--- src/rtl/cs_loader.sv ---
// Control-store loader: copies 256 microcode words from EPROM into RAM, optionally
// reads them back to verify, then hands the shared address bus to the sequencer.
//
//   state   | meaning
//   FETCH   | drive ld_addr to EPROM for SETTLE cycles, capture word on the last one
//   WRITE   | single-cycle active-low RAM write strobe
//   RECOVER | strobe released, address held for RAM hold time; advance or finish copy
//   VREAD   | drive ld_addr for SETTLE cycles to read RAM and EPROM together
//   VCMP    | compare RAM against EPROM word; mismatch aborts to ERROR
//   DONE    | control store valid, sequencer owns cs_addr
//   ERROR   | verify failed, cs_addr shows first bad address, sequencer held off
module cs_loader #(
  parameter int unsigned SETTLE = 1,
  parameter int unsigned VERIFY = 1
) (
  input  logic        clk,
  input  logic        reset,
  input  logic        start,
  input  logic [7:0]  seq_addr,
  input  logic [63:0] rom_data,
  input  logic [63:0] ram_rdata,
  output logic [7:0]  cs_addr,
  output logic [63:0] ram_wdata,
  output logic        ram__w,
  output logic        cs_ready,
  output logic        busy,
  output logic        verify_err,
  output logic [7:0]  err_addr
);

  typedef enum logic [2:0] {
    S_FETCH   = 3'd0,
    S_WRITE   = 3'd1,
    S_RECOVER = 3'd2,
    S_VREAD   = 3'd3,
    S_VCMP    = 3'd4,
    S_DONE    = 3'd5,
    S_ERROR   = 3'd6
  } state_t;

  localparam logic [1:0] C_WAIT_LAST = 2'(SETTLE - 1);
  localparam bit         C_VERIFY_ON = (VERIFY != 0);

  state_t      r_state;
  state_t      w_next_state;
  logic [7:0]  r_ld_addr;
  logic [1:0]  r_wait;
  logic [63:0] r_ram_wdata;
  logic        r_ram_w_n;
  logic        r_cs_ready;
  logic        r_verify_err;
  logic [7:0]  r_err_addr;
  logic        w_wait_last;
  logic        w_last_word;
  logic        w_vmatch;

  assign w_wait_last = (r_wait == C_WAIT_LAST);
  assign w_last_word = (r_ld_addr == 8'hFF);
  assign w_vmatch    = (ram_rdata == rom_data);

  always_ff @(posedge clk or posedge reset) begin
    if (reset) begin
      r_state <= S_FETCH;
    end else begin
      r_state <= w_next_state;
    end
  end

  always_comb begin
    w_next_state = r_state;
    case (r_state)
      S_FETCH:   if (w_wait_last) w_next_state = S_WRITE;
      S_WRITE:   w_next_state = S_RECOVER;
      S_RECOVER: begin
        if (w_last_word) w_next_state = C_VERIFY_ON ? S_VREAD : S_DONE;
        else             w_next_state = S_FETCH;
      end
      S_VREAD:   if (w_wait_last) w_next_state = S_VCMP;
      S_VCMP: begin
        if (!w_vmatch)        w_next_state = S_ERROR;
        else if (w_last_word) w_next_state = S_DONE;
        else                  w_next_state = S_VREAD;
      end
      S_DONE, S_ERROR: if (start) w_next_state = S_FETCH;
      default:   w_next_state = S_FETCH;
    endcase
  end

  // Strobe and ready are decoded from the next state so they leave flops cleanly.
  always_ff @(posedge clk or posedge reset) begin
    if (reset) begin
      r_ld_addr    <= 8'h00;
      r_wait       <= 2'd0;
      r_ram_wdata  <= 64'd0;
      r_ram_w_n    <= 1'b1;
      r_cs_ready   <= 1'b0;
      r_verify_err <= 1'b0;
      r_err_addr   <= 8'h00;
    end else begin
      r_ram_w_n  <= (w_next_state != S_WRITE);
      r_cs_ready <= (w_next_state == S_DONE);
      case (r_state)
        S_FETCH: begin
          if (w_wait_last) begin
            r_wait      <= 2'd0;
            r_ram_wdata <= rom_data;
          end else begin
            r_wait <= r_wait + 2'd1;
          end
        end
        S_RECOVER: r_ld_addr <= r_ld_addr + 8'd1;
        S_VREAD: begin
          if (w_wait_last) r_wait <= 2'd0;
          else             r_wait <= r_wait + 2'd1;
        end
        S_VCMP: begin
          if (!w_vmatch) begin
            r_verify_err <= 1'b1;
            r_err_addr   <= r_ld_addr;
          end else begin
            r_ld_addr <= r_ld_addr + 8'd1;
          end
        end
        S_DONE, S_ERROR: begin
          if (start) begin
            r_ld_addr    <= 8'h00;
            r_wait       <= 2'd0;
            r_verify_err <= 1'b0;
          end
        end
        default: ;
      endcase
    end
  end

  always_comb begin
    cs_addr = r_ld_addr;
    if (r_state == S_DONE)       cs_addr = seq_addr;
    else if (r_state == S_ERROR) cs_addr = r_err_addr;
  end

  assign busy       = (r_state != S_DONE) && (r_state != S_ERROR);
  assign ram_wdata  = r_ram_wdata;
  assign ram__w     = r_ram_w_n;
  assign cs_ready   = r_cs_ready;
  assign verify_err = r_verify_err;
  assign err_addr   = r_err_addr;

endmodule

--- config.mk ---
export PLATFORM = ihp-sg13g2
export DESIGN_NAME = cs_loader
export DESIGN_NICKNAME = d
export VERILOG_FILES = /design/src/rtl/cs_loader.sv
export SDC_FILE = /design/constraint.sdc
export NUM_CORES = 1
export LEC_CHECK = 0
export ABC_AREA = 1
export BUFFER_PORTS_ARGS = -buffer_cell sg13g2_buf_2
export CAP_MARGIN = 20
export CORE_AREA = 20 20 152 155
export DETAILED_ROUTE_END_ITERATION = 8
export DIE_AREA = 0 0 172 175
export PLACE_DENSITY = 0.81
export REMOVE_ABC_BUFFERS = 1
export SLEW_MARGIN = 25
export SYNTH_ARGS = -nofsm -noshare
export SYNTH_HDL_FRONTEND = slang
export SYNTH_SLANG_ARGS = --single-unit
--- constraint.sdc ---
create_clock -name clk -period 3.1 [get_ports clk]
set_clock_uncertainty 0.1 [all_clocks]
set_input_delay 0.62 -clock clk [delete_from_list [all_inputs] [get_ports clk]]
set_output_delay 0.62 -clock clk [all_outputs]
set_load 0.05 [all_outputs]
* Word-level counts from Yosys, hierarchy flattened
Cells that the tools add are included.
** Storage, ports and cells
- Bits in registers :: 88
- Input port bits :: 139
- Output and inout port bits :: 84
- Word-level logic and storage cells :: 57
** Operators by class
- Add/sub/neg operators :: 2
- Equal/unequal tests :: 15
- Muxes and demuxes :: 18
- Bitwise operators :: 1
- Reduce and logical (&&, ||, !) cells :: 13
** Operators by type and width (count)
- 64-bit == test :: 1
- 8-bit two-way mux :: 4
- 8-bit one-hot mux with 3 select lines :: 1
- 3-bit one-hot mux with 6 select lines :: 1
- 3-bit two-way mux :: 5
- 3-bit == test, second input constant :: 4
- 8-bit by 1-bit adder with 8-bit output, second input constant :: 1
- 8-bit == test, second input constant :: 1
- 3-bit by 2-bit == test with 1-bit output, second input constant :: 2
- 2-bit two-way mux :: 3
- 2-bit != test, second input constant :: 3
- 3-bit != test, second input constant :: 2
- 2-bit AND reduction :: 3
- 3-bit AND reduction :: 2
- 2-bit one-hot mux with 2 select lines :: 1
- 2-bit nonzero test :: 2
- 2-bit OR reduction :: 2
- 3-bit by 1-bit == test with 1-bit output, second input constant :: 1
- 3-bit logical NOT :: 1
- 3-bit by 1-bit != test with 1-bit output, second input constant :: 1
- 3-bit nonzero test :: 1
- 2-bit by 1-bit adder with 2-bit output, second input constant :: 1
- 2-bit logical NOT :: 1
- 1-bit two-way mux :: 2
- 3 further kinds :: 3

* Depth between registers and ports, before layout
Gate-level depths: netlist of the first run.
- Word-level depth :: 5
- Mapped depth :: 12
- Gate-level depth less buffers :: 11

* Worst setup path before layout of the first run
Ideal clock, no wire load.
- Path kind :: input -> output
- Start point :: input seq_addr[0]
- End point :: output cs_addr[0]
- Arrival :: 1.157 ns
- Data required time :: 2.380 ns
- Path slack :: 1.223 ns
- Stages on the path :: 2
- Buffers on the path :: 0
- Cell sequence :: nor2_1 -> nor3_1
** Between the ends
- Word-level cells in the longest chain between the ends :: 1
** RTL lines
- start: declaration :: line 19 : input logic [7:0] seq_addr,
- 8-bit two-way mux :: line 138 : if (r_state == S_DONE) cs_addr = seq_addr;
- end: declaration :: line 22 : output logic [7:0] cs_addr,
No other way between the ends.

* Final worst setup path of the first run
- Start point :: register r_state[1]
- End point :: output cs_addr[1]
** Between the ends
- Word-level cells in the longest chain between the ends :: 3
- Elaborated cells on any way between the ends :: 4
- Classes of those cells :: eq/ne: 2; mux: 2
** RTL lines
- start: declaration :: line 44 : state_t r_state;
- start signal: assignment :: line 65 : r_state <= w_next_state;
- 3-bit == test :: line 139 : else if (r_state == S_ERROR) cs_addr = r_err_addr;
- 8-bit two-way mux :: line 139
- 8-bit two-way mux (*) :: line 138
Mark *: on every way between the ends. The rest lies on a longest branch, timed or not.

==> metrics.txt, run 1 <==
vias in the first global route 4,096; Final Non-Filler Cells 712; drt wl/cell between 20 and 30 µm; fin util 0.622; worst hold margin 0.205 ns; Die Span X 172 µm; clk buf depth 2; post-cts repair resize count 0; pins over their fanout limit 1; Setup crit end kind primary output; critical path's slowest cell dfrbpq_1; Post-Place Worst Slack 0.924 ns; CP Launch Type register; PortBufs 222; failing checks max-fanout violations; TritonCTS clock tree built; Netlist cell types 25; CP max stage delay roughly 0.23 ns; drt drc 0; # diodes 0; WL Metal2 11,500 µm; Total Neg Setup Slack 0 ns; Leakage 487 nW; most frequent cells in the layout buf_2 (222), dfrbpq_1 (88), mux2_1 (64); Initial Util 0.481; DR WL Metal4 353 µm; CTS Root Cell buf_4; final hold viol count 0; simple-gate share of the synthesized area 0.146; commonest non-fill, non-tap cell in the layout buf_2; post-synthesis compound-gate area fraction 0.0460; Layout area overhead 29.5%; DR vias 3,845; Hold Path Class register to register; I/O pin count 223; Final WS setup ~0.80 ns; Seq/Total Area, Yosys 0.516; Setup Buffers After CTS 0; VDD IR max 5.88 mV; Max-Cap Viols 0; crit-path cells inv_1 -> nor2_1 -> nand2_1 -> buf_1 -> o21ai_1 -> a21oi_1 -> a21o_1 -> buf_2; largest net degree at the start of global routing 17; Final Max Slew Viols 0; mux contribution to synthesized area 0.139; relative max-transition margin 0.889; Final min period around 2.3 ns; Arr. time, crit path 1.58 ns; RSZ-0062 raised after global routing false; synth warn 1; DRT iter0 DRCs ~190; Cell Rows 35; GRT Overall Usage 0.0886; Core Region 17,400 µm²; Yosys reg bits slightly below 90; clock latency on the worst-skew pair about 0.33 ns; Die H 175 µm; nets 845; Final setup viols 0; pwr/cell area approximately 500 nW/µm²; synthesized area around 8400 µm²; xor/xnor share of the synthesized area 0.111; TritonCTS Buffers 17; Setup Crit Path Kind register to primary output; hold bufs inserted after CTS 0; outcome finished, violations left; Slew @ Worst Pin 0.277 ns; CP Max Fanout 8; antenna violations before repair 0; Synth Instances ~450; dpl hpwl between 15,000 and 20,000 µm; Placed Cells between 600 and 700; Overflow after GRT 0; worst reg-to-reg setup slack 1.38 ns; largest family of logic cells by synthesized area simple AND/OR/NAND/NOR gates; final WL roughly 20,000 µm; highest clock rate 435 MHz; Initial DRT Pass Iterations 4; final critical-path share of the clock period 0.741; htree depth 4; first-pass GRT wire length 29,400 µm; Worst-path clk slew 0.04 ns; Die Footprint 30,100 µm²; Tapcells 0; ratio of cells with drive above 1 in the final layout 0.357; family with the most delay on the worst path buffers and inverters; post-route ant nets 0; Syn Area/Cell approximately 19 µm²; vias per cell 5.40; Metal3 wire length about 8100 µm; CP Buf/Inv Count 3; clk sinks 88; gpl congestion 0.600; Worst EP required 2.38 ns
## kinds of logic after synthesis
family,after synthesis
AO/OA/AOI/OAI,39
XOR/XNOR,64
buffers and inverters,39
flip-flops,88
multiplexers,64
AND/OR/NAND/NOR,155
## layer usage
layer | part of all wire | vias to the layer above | GRT usage
Metal1 | - | 2058 | -
Metal2 | 0.58 | 1732 | 0.235
Metal3 | 0.40 | 55 | 0.130
Metal4 | 0.018 | 0 | 0
Metal5 | 0 | - | 0
## power by group
group          internal, mW  switching [mW]
Clock                 0.396           0.292
Combinational         0.844            1.43
Sequential             2.26           0.191
## cell type report
cell class | count | area (µm²)
Sequential cell | 88 | 4310
Inverter | 26 | 161
Timing Repair Buffer | 251 | 2220
Multi-Input combinational cell | 322 | 3700
Clock inverter | 8 | 43.5
Fill cell | 874 | 6570
Clock buffer | 17 | 392
## registers in the layout, indices dropped and copies added, names as in the netlist
signal,flops
err_addr,8
r_state,3
verify_err,1
r_ld_addr,8
r_wait,2
ram_wdata,64
ram__w,1
cs_ready,1
## through the flow
step,power (mW),instance area [µm²]
3_5_place_dp,4.75,10400
2_1_floorplan,4.15,8170
6_report,5.41,10800
5_1_grt,5.63,10800
3_3_place_gp,4.68,10400
4_1_cts,5.44,10800
## final timing paths
kind / start / end / cells past startpoint
setup reg to reg: r_state[2] / ram_wdata[41] / 6
hold reg to reg: err_addr[3] / err_addr[3] / 2
setup / recovery: r_state[1] / cs_addr[1] / 8
min in group asynchronous: reset / ram_wdata[1] / 2
max in group asynchronous: reset / ram_wdata[62] / 5
hold / removal: err_addr[3] / err_addr[3] / 2
## cells in the mapped netlist
master | instances | area share
a21o_1 | 7 | 0.011
nor2b_1 | 1 | 0.0011
inv_1 | 23 | 0.015
buf_4 | 2 | 0.0035
buf_2 | 8 | 0.0087
inv_8 | 1 | 0.0022
xor2_1 | 50 | 0.087
nor3_1 | 12 | 0.013
a21oi_2 | 1 | 0.0017
mux2_1 | 64 | 0.14
inv_4 | 1 | 0.0013
nand2_1 | 57 | 0.049
and2_1 | 5 | 0.0054
xnor2_1 | 14 | 0.024
nor2_2 | 6 | 0.0078
a21oi_1 | 12 | 0.013
nand3b_1 | 1 | 0.0015
nand2_2 | 5 | 0.0065
nand3_1 | 10 | 0.011
buf_8 | 2 | 0.0056
buf_16 | 1 | 0.0054
dfrbpq_1 | 88 | 0.52
inv_2 | 1 | 0.00087
nor2_1 | 58 | 0.050
o21ai_1 | 19 | 0.021
## tightest hold or removal path: cells and delay by family (launching register included)
| kind | cells | cell delay, ns |
|---|---|---|
| compound gates | 1 | 0.04 |
| simple gates | 1 | 0.04 |
| flops | 1 | 0.19 |
(Power assumes the default switching activity.)
==> run 2, diff against run 1 <==
ABC_AREA = 0   (was 1)
CORE_AREA = 20 20 159 162   (was 20 20 152 155)
DIE_AREA = 0 0 179 182   (was 0 0 172 175)
PLACE_DENSITY = 0.77   (was 0.81)
clock period = 1.87 ns   (was 3.1 ns; I/O delays follow)
==> run 2 against run 1 <==
Net effect: the run still ends with max-fanout violations unresolved; critical endpoint is now cs_addr[6]; die area grew 8.2%; via count grew 8.3%; final area grew 5.5%; sequential power grew 70%; critical path depth shrank 2; non-clock buffer count grew 34; routed wire length grew 9.8%; worst setup slack lost 0.74 ns; sequential share of layout area shrank 2.1 points; first-iteration DRC count grew 22%; highest routed layer unchanged; synthesized area shrank 0.63%.
==> metrics.txt, run 2 <==
outcome finished, violations left; failing checks max-fanout violations; Die Span X 179 µm (+4.1%); vias per cell 5.95 (+10%); Yosys reg bits 88 (unchanged); Setup Crit Path Kind register to primary output; CP Max Fanout 8 (unchanged); # diodes 0 (unchanged); Hold Path Class input port to register; Final Max Slew Viols 0 (unchanged); Syn Area/Cell 20.2 µm² (+8.3%); gpl congestion 0.571 (-4.9%); Total Neg Setup Slack 0 ns (unchanged); Core Region 18,900 µm² (+8.5%); commonest non-fill, non-tap cell in the layout buf_2; final hold viol count 0 (unchanged); Synth top area share 0.519 (+0.00331); Int Pwr 6.76 mW (+93%); Netlist cell types 31 (+24%); antenna violations before repair 0 (unchanged); final WL 22,000 µm (+9.8%); Max-Cap Viols 0 (unchanged); worst reg-to-reg setup slack 0.33 ns (-1.05 ns); fin util 0.605 (-0.0172); drt wl/cell 31.4 µm (+12%); hold bufs inserted after CTS 0 (unchanged); TritonCTS clock tree built; ratio of cells with drive above 1 in the final layout 0.387 (+0.0304); vias in the first global route 4,288 (+4.7%); number of flip-flops in the largest register 64 (unchanged); Post-Place Worst Slack -0.176 ns (-1.10 ns); WL Metal2 12,200 µm (+5.7%); drt drc 0 (unchanged); dpl hpwl 18,300 µm (+7.5%); DR WL Metal4 1010 µm (+180%); net switching power 3.59 mW (+88%); relative max-transition margin 0.888 (-0.00128); Arr. time, crit path 1.34 ns (-0.24 ns); largest area contributor in the netlist dfrbpq_1; Final setup viols 0 (unchanged); Synth Instances 412 (-8.2%); Final Non-Filler Cells 700 (-1.7%); I/O pin count 223 (unchanged); synth warn 1 (unchanged); Layout area overhead 37.5%; first-pass GRT wire length 31,600 µm (+7.6%); clk sinks 88 (unchanged); pwr/cell area 907 nW/µm² (+81%); CTS Root Cell buf_8; final critical-path share of the clock period 0.968; VDD IR max 13.7 mV (+130%); nets 833 (-1.4%); Die Footprint 32,600 µm² (+8.2%); Cell Rows 36 (+2.9%); clock latency on the worst-skew pair 0.29 ns (-0.04 ns); CP Launch Type register; Final min period 1.81 ns; Placed Cells 674 (-1.9%); Worst EP required 1.40 ns (-0.98 ns); most frequent cells after synthesis dfrbpq_1 (88), mux2_1 (72), xor2_1 (64), o21ai_1 (33), nor2_1 (20); Leakage 552 nW (+13%); htree depth 4 (unchanged); Seq/Total Area, Yosys 0.519 (+0.00331); most frequent cell after synthesis dfrbpq_1; DRT iter0 DRCs 226 (+22%); Slew @ Worst Pin 0.281 ns (+0.00320 ns); Combinational Power Share 0.415 (-0.006); Post-synth top flop dfrbpq_1; Final WS setup 0.0591 ns (-0.743 ns); PortBufs 222 (unchanged); Die H 182 µm (+4.0%); most frequent cells in the layout buf_2 (238), dfrbpq_1 (88), mux2_1 (72); Tapcells 0 (unchanged); pins over their fanout limit 1 (unchanged); Seq pwr share 0.403 (-0.049); largest net degree at the start of global routing 17 (unchanged); Clock Power Share 0.182 (+0.055); Overflow after GRT 0 (unchanged); Metal3 wire length 8750 µm (+8.1%); post-route ant nets 0 (unchanged); highest clock rate about 550 MHz; DR vias 4,163 (+8.3%); Initial DRT Pass Iterations 5 (+1); top post-synthesis cells by area dfrbpq_1 (52%), mux2_1 (16%), xor2_1 (11%); Setup crit end kind primary output; synthesized area 8310 µm² (-0.63%); clk buf depth 2 (unchanged); Initial Util 0.440 (-0.0404); TritonCTS Buffers 17 (unchanged); GRT Overall Usage 0.0878 (-0.000711); Sw Share 0.347 (-0.00680); Worst-path clk slew 0.03 ns (about the same)
run 2: cell count changes in the layout (fill, tap and decap cells not counted), moves of 8 or more:
| cell | previous run | this run |
|---|---|---|
| nand2_1 | 57 | 17 |
| nor2_1 | 58 | 19 |
| a22oi_1 | 0 | 19 |
| nor4_1 | 0 | 18 |
| buf_16 | 0 | 16 |
| buf_2 | 222 | 238 |
| buf_1 | 29 | 44 |
| buf_8 | 16 | 2 |
| inv_1 | 31 | 17 |
| o21ai_1 | 19 | 33 |
| xor2_1 | 50 | 64 |
| xnor2_1 | 14 | 1 |
| mux2_1 | 64 | 72 |
run 2: path summary, 6_finish.rpt:
kind,startpoint,to,depth (start not counted)
setup / recovery,r_state[2],cs_addr[6],6
hold / removal,rom_data[45],ram_wdata[45],2
setup reg to reg,r_state[0],ram_wdata[48],7
hold reg to reg,err_addr[7],err_addr[7],2
max in group asynchronous,reset,ram_wdata[37],4
min in group asynchronous,reset,err_addr[4],2
run 2: layer usage:
layer	GRT usage	share of wire	up-vias
Metal1	-	-	2092
Metal2	0.235	0.56	1926
Metal3	0.123	0.40	145
Metal4	0.00477	0.046	0
Metal5	0	0	-
run 2: what timing repair did:
| action | 4_1_cts | 5_1_grt |
|---|---|---|
| endpoints found under the setup margin | 8 | 9 |
| setup buffers | 0 | 1 |
| gates resized for setup | 3 | 4 |
| pin swaps | 0 | 2 |
run 2: cell type report:
cell class	instances	area (µm²)
Fill cell	987	7450
Sequential cell	88	4310
Multi-Input combinational cell	291	3720
Timing Repair Buffer	285	2530
Clock buffer	17	749
Inverter	11	63.5
Clock inverter	8	43.5
run 2: kinds of logic (layout without fill, tap and decap cells):
| family | after synthesis | after routing | share of synthesized area |
|---|---|---|---|
| buf+inv | 33 | 321 | 0.0343 |
| compound gates | 61 | 61 | 0.0707 |
| simple gates | 91 | 91 | 0.101 |
| flops | 88 | 88 | 0.519 |
| mux | 74 | 74 | 0.162 |
| xor+xnor | 65 | 65 | 0.114 |
run 2: critical path, stage by stage, from the launching register on:
cell	delay, ns
dfrbpq_1	0.24
inv_1	0.11
nor2_1	0.15
buf_2	0.17
a22oi_1	0.07
o21ai_1	0.13
buf_2	0.18
run 2: power by group through the flow:
stage	Clock (mW)	Combinational (mW)	Sequential [mW]
CTS	1.91	4.31	4.18
global route	1.97	4.54	4.25
detailed placement	0	4.28	4.19
global placement	0	4.22	4.16
floorplan	0	1.65	5.35
finish	1.88	4.30	4.17
run 2: through the flow:
step	area (µm²)	hold WS, ns	total power [mW]
global route	11400	0.168	10.8
finish	11400	0.188	10.4
detailed placement	10600	0.196	8.48
CTS	11400	0.168	10.4
floorplan	8090	0.196	7.00
global placement	10600	0.185	8.38
